==> config.mk <==
export PLATFORM = asap7
export DESIGN_NAME = alu_handshake
export DESIGN_NICKNAME = d
export VERILOG_FILES = /design/src/rtl/alu_handshake.sv
export SDC_FILE = /design/constraint.sdc
export NUM_CORES = 1
export LEC_CHECK = 0
export BUFFER_PORTS_ARGS = -buffer_cell BUFx2_ASAP7_75t_R
export CORE_ASPECT_RATIO = 0.8
export CORE_MARGIN = 1
export CORE_UTILIZATION = 45
export CORNER = BC
export CTS_CLUSTER_SIZE = 30
export DETAILED_ROUTE_END_ITERATION = 8
export PLACE_DENSITY = 0.7
export SETUP_SLACK_MARGIN = 40.0
export SYNTH_ARGS = -nofsm -noshare
export SYNTH_HDL_FRONTEND = slang
export SYNTH_SLANG_ARGS = --single-unit
==> constraint.sdc <==
# times in ps, capacitances in fF
create_clock -name i_CLK -period 521 [get_ports i_CLK]
set_input_delay 26.05 -clock i_CLK [delete_from_list [all_inputs] [get_ports i_CLK]]
set_output_delay 26.05 -clock i_CLK [all_outputs]
set_load 1 [all_outputs]
==> src/rtl/alu_handshake.sv <==
// Registered 4-function ALU (ADD/SUB/AND/POPCNT) with ready/valid handshakes
// on both sides; a single result register gives 1-cycle latency at full rate.
module alu_handshake #(
    parameter  int unsigned DATA_WIDTH = 8,
    localparam int unsigned OUT_WIDTH  = DATA_WIDTH + 3
) (
    input  logic                  i_CLK,
    input  logic                  i_RST,
    input  logic [DATA_WIDTH-1:0] i_arg0,
    input  logic [DATA_WIDTH-1:0] i_arg1,
    input  logic [1:0]            i_oper,
    input  logic                  i_VALID,
    output logic                  o_READY,
    output logic                  o_VALID,
    input  logic                  i_READY,
    output logic [OUT_WIDTH-1:0]  o_Y
);

    localparam int unsigned CAT_WIDTH = 2 * DATA_WIDTH;

    localparam logic [1:0] OP_ADD = 2'b00;
    localparam logic [1:0] OP_SUB = 2'b01;
    localparam logic [1:0] OP_AND = 2'b10;

    logic                 r_valid;
    logic [OUT_WIDTH-1:0] r_y;
    logic                 w_accept;
    logic [OUT_WIDTH-1:0] w_a;
    logic [OUT_WIDTH-1:0] w_b;
    logic [CAT_WIDTH-1:0] w_cat;
    logic [OUT_WIDTH-1:0] w_popcnt;
    logic [OUT_WIDTH-1:0] w_result;

    // Ready whenever the result slot is empty or being drained this cycle
    assign o_READY  = !i_RST && (!r_valid || i_READY);
    assign w_accept = i_VALID && o_READY;
    assign o_VALID  = r_valid;
    assign o_Y      = r_y;

    assign w_a   = OUT_WIDTH'(i_arg0);
    assign w_b   = OUT_WIDTH'(i_arg1);
    assign w_cat = {i_arg0, i_arg1};

    always_comb begin
        w_popcnt = '0;
        for (int unsigned i = 0; i < CAT_WIDTH; i++) begin
            w_popcnt = w_popcnt + OUT_WIDTH'(w_cat[i]);
        end
    end

    // Modular subtraction in OUT_WIDTH yields the sign-extended negative result
    always_comb begin
        w_result = '0;
        case (i_oper)
            OP_ADD:  w_result = w_a + w_b;
            OP_SUB:  w_result = w_a - w_b;
            OP_AND:  w_result = w_a & w_b;
            default: w_result = w_popcnt;
        endcase
    end

    always_ff @(posedge i_CLK) begin
        if (i_RST) begin
            r_valid <= 1'b0;
            r_y     <= '0;
        end else if (w_accept) begin
            r_valid <= 1'b1;
            r_y     <= w_result;
        end else if (i_READY) begin
            r_valid <= 1'b0;
        end
    end

endmodule

Word-level counts from Yosys, hierarchy flattened
Cells that the tools add are included.

storage, ports and cells
  word-level logic and storage cells = 32
  bits of input ports = 22
  bits in registers = 12
  output and inout port bits = 13

operators by class
  bitwise logic cells = 1
  eq/ne operators = 2
  $add $sub $neg = 17
  reduce and logical (&&, ||, !) cells = 7
  muxes and demuxes = 3

operators with widths
  operator                                              number
  adder 11 x 1 -> 11 bit                                5
  one-hot mux 11 bit (3 select lines)                   1
  adder 10 x 1 -> 11 bit                                1
  adder 9 x 1 -> 10 bit                                 1
  adder 8 x 1 -> 9 bit                                  1
  adder 8 x 8 -> 9 bit                                  1
  subtractor 8 x 8 -> 9 bit                             1
  adder 7 x 1 -> 8 bit                                  1
  AND 8 bit                                             1
  adder 6 x 1 -> 7 bit                                  1
  adder 5 x 1 -> 6 bit                                  1
  adder 4 x 1 -> 5 bit                                  1
  adder 3 x 1 -> 4 bit                                  1
  adder 2 x 1 -> 3 bit                                  1
  adder 1 x 1 -> 2 bit                                  1
  equality test 2 x 1 -> 1 bit (second input constant)  1
  equality test 2 bit (second input constant)           1
  logical AND 1 bit                                     2
  logical NOT 1 bit                                     2
  logical NOT 2 bit                                     1
  2-to-1 mux 1 bit                                      2
  nonzero test 2 bit                                    1
  logical OR 1 bit                                      1

Depth between registers and ports, before layout
Gate-level depths: netlist of the first run.

  depth after elaboration = 16
  depth in mapped cells = 16
  gate-level depth less buffers = 16

Least setup slack after synthesis of the first run
Ideal clock, no wire load.

  kind = input to register
  start = input port i_arg0[7]
  end = register r_y[2], in the netlist o_Y[2]
  buffers on the path = 0
  slack = 122.0 ps
  stages on the path = 15
  setup time = 7.0 ps
  data required time = 514.0 ps
  data arrival time = 392.0 ps
  cells stage by stage = INVx1 -> FAx1 -> INVx1 -> FAx1 -> INVx1 -> FAx1 -> INVx1 -> FAx1 -> NAND2x1 -> INVx1 -> FAx1 -> XOR2x2 -> XNOR2x1 -> AO222x2 -> AO21x2

between the ends
  word-level cells in the longest chain between the ends = 2

ends and longest elaborated chain
  what                                 RTL line  text
  from (decl)                          9         input logic [DATA_WIDTH-1:0] i_arg0,
  adder 11 x 1 -> 11 bit               47        w_popcnt = w_popcnt + OUT_WIDTH'(w_cat[i]);
  one-hot mux 11 bit (3 select lines)  54        case (i_oper)
  to (signal assigned)                 68        r_y <= w_result;
  to (decl)                            26        logic [OUT_WIDTH-1:0] r_y;

Every way passes these cells.
A chain may end at the register's enable or synchronous reset.

Worst setup path in the final report of the first run
Same ends and word-level chain as after synthesis.

==> impl_metrics.tcl, run 1 <==
set metrics [dict create \
    slew_headroom 0.742 \
    cts_buffers 3 \
    final_antenna_net_count 0 \
    postSynthAreaPerCell_um2 0.111 \
    cts_resized 0 \
    place_inst 247 \
    mostFrequentLayoutCells "52 x INVx1, 38 x BUFx2, 21 x FAx1" \
    path_delay_family "adder cells" \
    ctsHoldBuffers 0 \
    diodes 0 \
    powerDensity_nw_per_um2 8000 \
    synth_seq_cells 11 \
    wirelength_um 386 \
    period_minus_slack_ps 403 \
    critPathRequiredTime_ps 548 \
    gp_congestion 0.523 \
    critPathBufInv 6 \
    cts_buffer_depth 2 \
    nNetsFinal 253 \
    worstPathMaxFanout 5 \
    ioPinCount 35 \
    finClkSkew_ps 0.828 \
    critical_path_class "primary input to flip-flop" \
    dpl.hpwl_um 332 \
    fillCellCount 247 \
    clockRootBuffer "BUFx2" \
    cpPeakStageDelay_ps 49 \
    final_common_cell "INVx1" \
    fp.dieH_um 7.93 \
    rows 21 \
    grt_remaining_overflow 0 \
    peakVddDrop_uv 2270 \
    htree_levels 1 \
    die_area_um2 74.6 \
    cts_tree "built" \
    crit_path_end_kind "flip-flop" \
    track_usage 0.0702 \
    yosys_warnings 1 \
    cts_setup_buffers 0 \
    hp-class "primary input to flip-flop" \
    clk_latency_ps 29 \
    cap_viol_max_count 0 \
    rsz0062_at_grt "no" \
    hold_viol 0 \
    run_status "finished clean" \
    hold_slack_ps 15.2 \
    timing.fmax_ghz 2.48 \
    tightest_slew_ps 82.6 \
    drive_above_1_share 0.344 \
    slew_violations 0 \
    ys_seq_area_frac 0.162 \
    crit_path_start_kind "primary input" \
    syn_to_final_growth_pct 16.7 \
    start_util 0.474 \
    grt_pass1_vias 1472 \
    core_area_um2 41.6 \
    reg2reg_slack_ps 376 \
    wire_per_inst_um 1.54 \
    initialDrtViolationCount 24 \
    vias_per_cell 6.06 \
    grt_pass1_wl_um 653 \
    arrival_ps 430 \
    final_cells 251 \
    tns_ps 0 \
    setup_ws_ps 118 \
    setup_viol 0 \
    cp_cell_sequence "BUFx2 > INVx1 > FAx1 > INVx1 > FAx1 > INVx1 > FAx1 > INVx1 > FAx1 > NAND2x1 > INVx1 > FAx1 > XOR2x2 > XNOR2x1 > AO222x2 > AO21x2" \
    portBuffers 34 \
    fp.dieW_um 9.41 \
    drc_errors 0 \
    stdcell_area_um2 23.1 \
    period_share 0.774 \
    routed-via-count 1522 \
    yosys.cell_types.count 32 \
    place_ws_ps 82.8 \
    clk_pin_slew_worst_paths_ps 15 \
    synth_area_um2 19.8 \
    syn_inst 178 \
    first_pass_iters 4 \
    synth_nets 221 \
    cts.sinks 11 \
    crit_slowest_cell "FAx1" \
    leakage_nw 14.3 \
    dpl_cell_area_um2 22.8 \
    grt_max_degree 15 \
]
cell usage after synthesis:
| master | count | area [µm²] |
|---|---|---|
| AND4x1 | 1 | 0.102 |
| AO222x2 | 1 | 0.175 |
| BUFx6f | 2 | 0.292 |
| BUFx4 | 1 | 0.102 |
| MAJx2 | 3 | 0.394 |
| XNOR2x2 | 4 | 0.642 |
| OA21x2 | 5 | 0.510 |
| AND2x4 | 1 | 0.146 |
| OA211x2 | 5 | 0.583 |
| DFFHQNx1 | 11 | 3.21 |
| BUFx2 | 3 | 0.219 |
| AO21x2 | 1 | 0.102 |
| AOI22x1 | 1 | 0.146 |
| AO221x1 | 4 | 0.583 |
| OR3x1 | 7 | 0.612 |
| FAx1 | 21 | 4.29 |
| INVx2 | 3 | 0.175 |
| AND3x1 | 10 | 0.875 |
| INVx1 | 52 | 2.27 |
| AO32x1 | 1 | 0.117 |
| NAND2x1 | 3 | 0.262 |
| NOR2x1 | 6 | 0.525 |
| AND4x2 | 1 | 0.117 |
| OAI21x1 | 3 | 0.350 |
| AO21x1 | 13 | 1.14 |
| BUFx3 | 1 | 0.0875 |
| OR3x2 | 2 | 0.204 |
| AO22x1 | 1 | 0.131 |
| XNOR2x1 | 1 | 0.175 |
| AOI21x1 | 2 | 0.233 |
| XOR2x2 | 4 | 0.642 |
| AND2x2 | 4 | 0.350 |
metal layers:
layer  wire length, µm  track usage
M2                 146        0.164
M3                 169        0.132
M4                  44       0.0271
M5                  26       0.0194
M6                   0            0
M7                   0            0
cell families (layout without fill, tap and decap cells):
family	count (synthesis)	in the layout	share of synthesized area
buffers and inverters	62	93	0.159
adder cells (fa/ha/maj)	24	24	0.237
AO/OA/AOI/OAI	37	37	0.206
XOR/XNOR	9	9	0.0738
flip-flops	11	11	0.162
AND/OR/NAND/NOR	35	35	0.162
cell type report:
type	count	area, µm²	share of cell area
multi-input cells	105	13.4	0.581
flip-flops and latches	11	3.21	0.139
repair buffers	34	2.48	0.108
inverters	55	2.45	0.106
well taps	42	1.22	0.0531
clock buffers	4	0.292	0.0127
final timing paths:
| path | cells past startpoint | from | to |
|---|---|---|---|
| setup / recovery | 16 | i_arg0[7] | o_Y[2]$_SDFFE_PP0P_ |
| hold / removal | 2 | i_VALID | o_VALID$_SDFFE_PP0P_ |
| setup reg to reg | 6 | o_VALID$_SDFFE_PP0P_ | o_Y[3]$_SDFFE_PP0P_ |
| hold reg to reg | 2 | o_Y[1]$_SDFFE_PP0P_ | o_Y[1]$_SDFFE_PP0P_ |
where the power goes:
group,switching [mW],leakage (nW),internal [mW]
logic,0.0621,12.4,0.0621
registers,0.00181,1.78,0.0370
clock network,0.0111,0.174,0.0102
total,0.0750,14.3,0.109
through the flow:
step / power [mW] / utilization
after floorplan: 0.148 / -
after global placement: 0.163 / 0.547
after detailed placement: 0.165 / 0.547
after CTS: 0.185 / 0.554
after global routing: 0.191 / 0.554
final: 0.184 / 0.554
registers in the layout, summed over array words and instances (netlist names):
register	flops
o_Y	10
o_VALID	1
No activity file was read; power rests on OpenSTA's default activity.
==> run 2, diff against run 1 <==
==> constraint.sdc (replaced) <==
# times in ps, capacitances in fF
create_clock -name i_CLK -period 390 [get_ports i_CLK]
set_input_delay 19.5 -clock i_CLK [delete_from_list [all_inputs] [get_ports i_CLK]]
set_output_delay 19.5 -clock i_CLK [all_outputs]
set_load 1 [all_outputs]
==> run 2 against run 1 <==
Design area increased by 14%; clock power increased by 34%; largest power group unchanged; worst hold slack got worse by 7.1 ps; highest routed layer unchanged.
==> impl_metrics.tcl, run 2 (synthesis gave the netlist of run 1 again) <==
set metrics [dict create \
    min_delay_worst_endpoint "o_VALID$_SDFFE_PP0P_" \
    cap_viol_max_count 0 \
    final_common_cell "INVx1" \
    rsz0062_at_grt "yes" \
    first_pass_iters 4 \
    crit_path_frequent_cell "FAx1" \
    final_cells 275 \
    cts_tree "built" \
    crit_slowest_cell "FAx1" \
    peakVddDrop_uv 3260 \
    crit_path_start_kind "primary input" \
    r2r-start "o_VALID$_SDFFE_PP0P_" \
    fillCellCount 236 \
    hold_slack_ps 8.15 \
    m2Wirelength_um 141 \
    reg2regPathDepth 6 \
    mostFrequentLayoutCells "48 x INVx1, 29 x BUFx2, 24 x BUFx3" \
    drc_errors 0 \
    slew_violations 0 \
    cts_buffer_depth 2 \
    critPathRequiredTime_ps 413 \
    track_usage 0.0738 \
    finClkSkew_ps 1.87 \
    path_delay_family "adder cells" \
    portBuffers 34 \
    cts.sinks 11 \
    worstPathMaxFanout 2 \
    dpl.hpwl_um 357 \
    place_inst 261 \
    dpl_cell_area_um2 24.4 \
    m3_length_um 216 \
    largest_reg_flops 10 \
    core_area_um2 41.6 \
    worstHoldStart "i_VALID" \
    diodes 0 \
    critPathBufInv 5 \
    period_minus_slack_ps 350 \
    fp.dieW_um 9.41 \
    period_share 0.896 \
    clk_latency_ps 30 \
    grt_max_degree 15 \
    final_antenna_net_count 0 \
    drive_above_1_share 0.433 \
    gp_congestion 0.541 \
    clockRootBuffer "BUFx2" \
    leakage_nw 17.4 \
    initialDrtViolationCount 39 \
    wirelength_um 432 \
    hp-class "primary input to flip-flop" \
    crit_path_start "i_arg0[3]" \
    dr_wl_m4_um 50 \
    stdcell_area_um2 26.4 \
    whs_path_depth 2 \
    cp_cell_sequence "BUFx6f > FAx1 > FAx1 > INVx1 > FAx1 > INVx1 > FAx1 > BUFx3 > NAND2x2 > INVx2 > FAx1 > XOR2x2 > XNOR2x1 > AO222x2 > AO21x2" \
    htree_levels 1 \
    grt_pass1_vias 1636 \
    crit_path_end_kind "flip-flop" \
    grt_pass1_wl_um 702 \
    r2r_end "o_Y[8]$_SDFFE_PP0P_" \
    rows 21 \
    setup_viol 0 \
    run_status "finished clean" \
    cts_buffers 3 \
    reg2reg_slack_ps 244 \
    cpPeakStageDelay_ps 48 \
    die_area_um2 74.6 \
    routed-via-count 1654 \
    syn_to_final_growth_pct 33.5 \
    critical_path_class "primary input to flip-flop" \
    slew_headroom 0.739 \
    powerDensity_nw_per_um2 10800 \
    nNetsFinal 277 \
    arrival_ps 373 \
    grt_remaining_overflow 0 \
    hold_viol 0 \
    clk_pin_slew_worst_paths_ps 16 \
    tightest_slew_ps 83.5 \
    fp.dieH_um 7.93 \
    timing.fmax_ghz 2.86 \
    vias_per_cell 6.01 \
    wire_per_inst_um 1.57 \
    ioPinCount 35 \
    start_util 0.474 \
]
-- run 2: cell count changes in the layout (fill, tap and decap cells not counted), sizes merged --
| cell | change |
|---|---|
| BUF | +24 |
-- run 2: area by class of cell --
| cell class | count | area (µm²) | share of cell area |
|---|---|---|---|
| multi-input combinational | 105 | 13.5 | 0.510 |
| timing repair buffer | 58 | 5.47 | 0.207 |
| sequential | 11 | 3.21 | 0.122 |
| inverter | 55 | 2.73 | 0.103 |
| tap | 42 | 1.22 | 0.0464 |
| clock buffer | 4 | 0.292 | 0.0111 |
-- run 2: worst reg2reg max path: cells and delay by family (launching register included) --
family	cells	stage delay [ps]
buffers and inverters	1	6
flip-flops	1	41
AND/OR/NAND/NOR	5	91
-- run 2: metal layers --
layer / up-vias / track usage / part of all wire
M1: 622 / - / -
M2: 891 / 0.155 / 0.33
M3: 113 / 0.158 / 0.50
M4: 28 / 0.0215 / 0.12
M5: 0 / 0.0237 / 0.053
M6: 0 / 0 / 0
M7: - / 0 / 0
-- run 2: stage by stage --
stage,utilization,TNS (ps),worst slack (ps),power (mW)
floorplan,-,0,12.5,0.198
global placement,0.586,-13.7,-11.8,0.234
detailed placement,0.586,-31.7,-21.0,0.237
CTS,0.618,0,38.0,0.272
global route,0.633,0,25.5,0.294
finish,0.633,0,40.5,0.286
-- run 2: timing repair --
item / 4_1_cts / 5_1_grt
hold endpoints to repair: 0 / 0
pin swaps: 11 / 10
endpoints found under the setup margin: 3 / 3
setup buffers: 5 / 5
gates resized for setup: 22 / 10
hold buffers: 0 / 0
-- run 2: how the worst max path moves through the flow --
stage               depth (start not counted)  slack, ps                   to
floorplan                                  15         12  o_Y[2]$_SDFFE_PP0P_
global placement                           16        -12  o_Y[2]$_SDFFE_PP0P_
detailed placement                         16        -21  o_Y[2]$_SDFFE_PP0P_
CTS                                        14         38  o_Y[2]$_SDFFE_PP0P_
global route                               17         25  o_Y[2]$_SDFFE_PP0P_
finish                                     15         40  o_Y[2]$_SDFFE_PP0P_
-- run 2: report_power, final --
part           leakage [nW]  internal (mW)  switching, mW
Combinational          15.4          0.111         0.0947
Sequential             1.78         0.0494        0.00239
Clock                 0.174         0.0136         0.0150
==> run 3, diff against run 2 <==
==> constraint.sdc (replaced) <==
# times in ps, capacitances in fF
create_clock -name i_CLK -period 430 [get_ports i_CLK]
set_input_delay 21.5 -clock i_CLK [delete_from_list [all_inputs] [get_ports i_CLK]]
set_output_delay 21.5 -clock i_CLK [all_outputs]
set_load 1 [all_outputs]
==> run 3 against run 2 <==
Non-clock buffer count fell by 20; routed wire length fell by 12%; total power fell by 19%; global-route usage fell by 0.68 points; core utilization fell by 7.1 points; sequential power fell by 9.3%.
==> impl_metrics.tcl, run 3 (synthesis gave the netlist of run 1 again) <==
set metrics [dict create \
    drive_above_1_share 0.357 \
    worstPathMaxFanout 5 \
    period_share 0.877 \
    clockRootBuffer "BUFx2" \
    portBuffers 34 \
    die_area_um2 74.6 \
    cts_buffer_depth 2 \
    gp_congestion 0.492 \
    top_layer "M5" \
    grt_max_degree 15 \
    vias_per_cell 5.96 \
    powerDensity_nw_per_um2 9830 \
    run_status "finished clean" \
    cp_cell_sequence "BUFx2 > INVx1 > FAx1 > INVx1 > FAx1 > INVx1 > FAx1 > INVx1 > FAx1 > NAND2x1 > INVx1 > FAx1 > XOR2x2 > XNOR2x1 > AO222x2 > AO21x2" \
    finClkSkew_ps 0.944 \
    setup_viol 0 \
    cts_tree "built" \
    ioPinCount 35 \
    grt_pass1_wl_um 640 \
    crit_path_end_kind "flip-flop" \
    wire_per_inst_um 1.49 \
    core_area_um2 41.6 \
    final_antenna_net_count 0 \
    dpl.hpwl_um 322 \
    crit_path_start_kind "primary input" \
    tns_ps 0 \
    period_minus_slack_ps 377 \
    clk_latency_ps 29 \
    syn_to_final_growth_pct 18.4 \
    utilization 0.562 \
    hold_viol 0 \
    slew_violations 0 \
    nNetsFinal 257 \
    cpPeakStageDelay_ps 46 \
    slew_headroom 0.739 \
    critPathRequiredTime_ps 456 \
    routed-via-count 1521 \
    rows 21 \
    ctsHoldBuffers 0 \
    diodes 0 \
    crit_slowest_cell "FAx1" \
    arrival_ps 403 \
    drc_errors 0 \
    clk_pin_slew_worst_paths_ps 14 \
    dr_wl_m4_um 46 \
    start_util 0.474 \
    grt_pass1_vias 1429 \
    grt_remaining_overflow 0 \
    hp-class "primary input to flip-flop" \
    tightest_slew_ps 83.6 \
    fillCellCount 259 \
    initialDrtViolationCount 52 \
    peakVddDrop_uv 2970 \
    m2Wirelength_um 151 \
    wirelength_um 379 \
    largest_reg_flops 10 \
    cts_buffers 3 \
    timing.fmax_ghz 2.65 \
    cts.sinks 11 \
    htree_levels 1 \
    fp.dieW_um 9.41 \
    mostFrequentLayoutCells "52 x INVx1, 38 x BUFx2, 21 x FAx1" \
    place_inst 249 \
    path_delay_family "adder cells" \
    cts_resized 0 \
    final_common_cell "INVx1" \
    critical_path_class "primary input to flip-flop" \
    final_cells 255 \
    first_pass_iters 2 \
    track_usage 0.0670 \
    rsz0062_at_grt "no" \
    m3_length_um 167 \
    cap_viol_max_count 0 \
    leakage_nw 14.6 \
    fp.dieH_um 7.93 \
    critPathBufInv 6 \
]
==> run 3: cell count changes in the layout (fill, tap and decap cells not counted), sizes merged <==
cell / previous run / this run
BUF: 62 / 42
==> run 3: final cells by class <==
cell class	instances	area (µm²)	area share
inverter	55	2.45	0.105
tap	42	1.22	0.0523
multi-input combinational	105	13.4	0.573
timing repair buffer	38	2.83	0.121
sequential	11	3.21	0.137
clock buffer	4	0.292	0.0125
==> run 3: worst paths after layout <==
kind	cells after the start	endpoint	slack [ps]	start
worst min-delay path	2	o_VALID$_SDFFE_PP0P_	11	i_VALID
worst max-delay path	16	o_Y[2]$_SDFFE_PP0P_	53	i_arg0[7]
worst min register to register	2	o_Y[7]$_SDFFE_PP0P_	44	o_Y[7]$_SDFFE_PP0P_
worst max register to register	6	o_Y[2]$_SDFFE_PP0P_	285	o_VALID$_SDFFE_PP0P_
==> run 3: worst reg2reg max path, delay by kind of cell (launching register included) <==
kind	cells	stage delay (ps)
simple gates	4	82
flops	1	40
compound gates	1	11
buf+inv	1	6
==> run 3: layer usage <==
| layer | vias to the layer above | global-route usage |
|---|---|---|
| M4 | 16 | 0.0177 |
| M2 | 816 | 0.166 |
| M1 | 582 | - |
| M5 | 0 | 0.0255 |
| M6 | 0 | 0 |
| M3 | 107 | 0.119 |
| M7 | - | 0 |
==> run 3: power by group <==
| group | switching (mW) | internal, mW | total (mW) |
|---|---|---|---|
| registers | 0.00215 | 0.0449 | 0.0470 |
| clock network | 0.0126 | 0.0123 | 0.0249 |
| logic | 0.0760 | 0.0822 | 0.158 |
==> run 3: timing repair <==
action,CTS,global route
setup endpoints to repair,0,1
endpoints found under the hold margin,0,0
setup buffers,0,2
==> run 3: per-stage QoR <==
stage | cell area, µm² | hold WS (ps) | total power, mW | setup slack [ps]
final | 23.4 | 11.4 | 0.230 | 53.1
after global placement | 22.9 | 43.0 | 0.201 | 15.6
after detailed placement | 22.9 | 43.3 | 0.202 | 8.78
after global routing | 23.4 | 9.71 | 0.240 | 38.4
after floorplan | 19.8 | 27.1 | 0.180 | 40.2
after CTS | 23.2 | 10.8 | 0.227 | 42.6
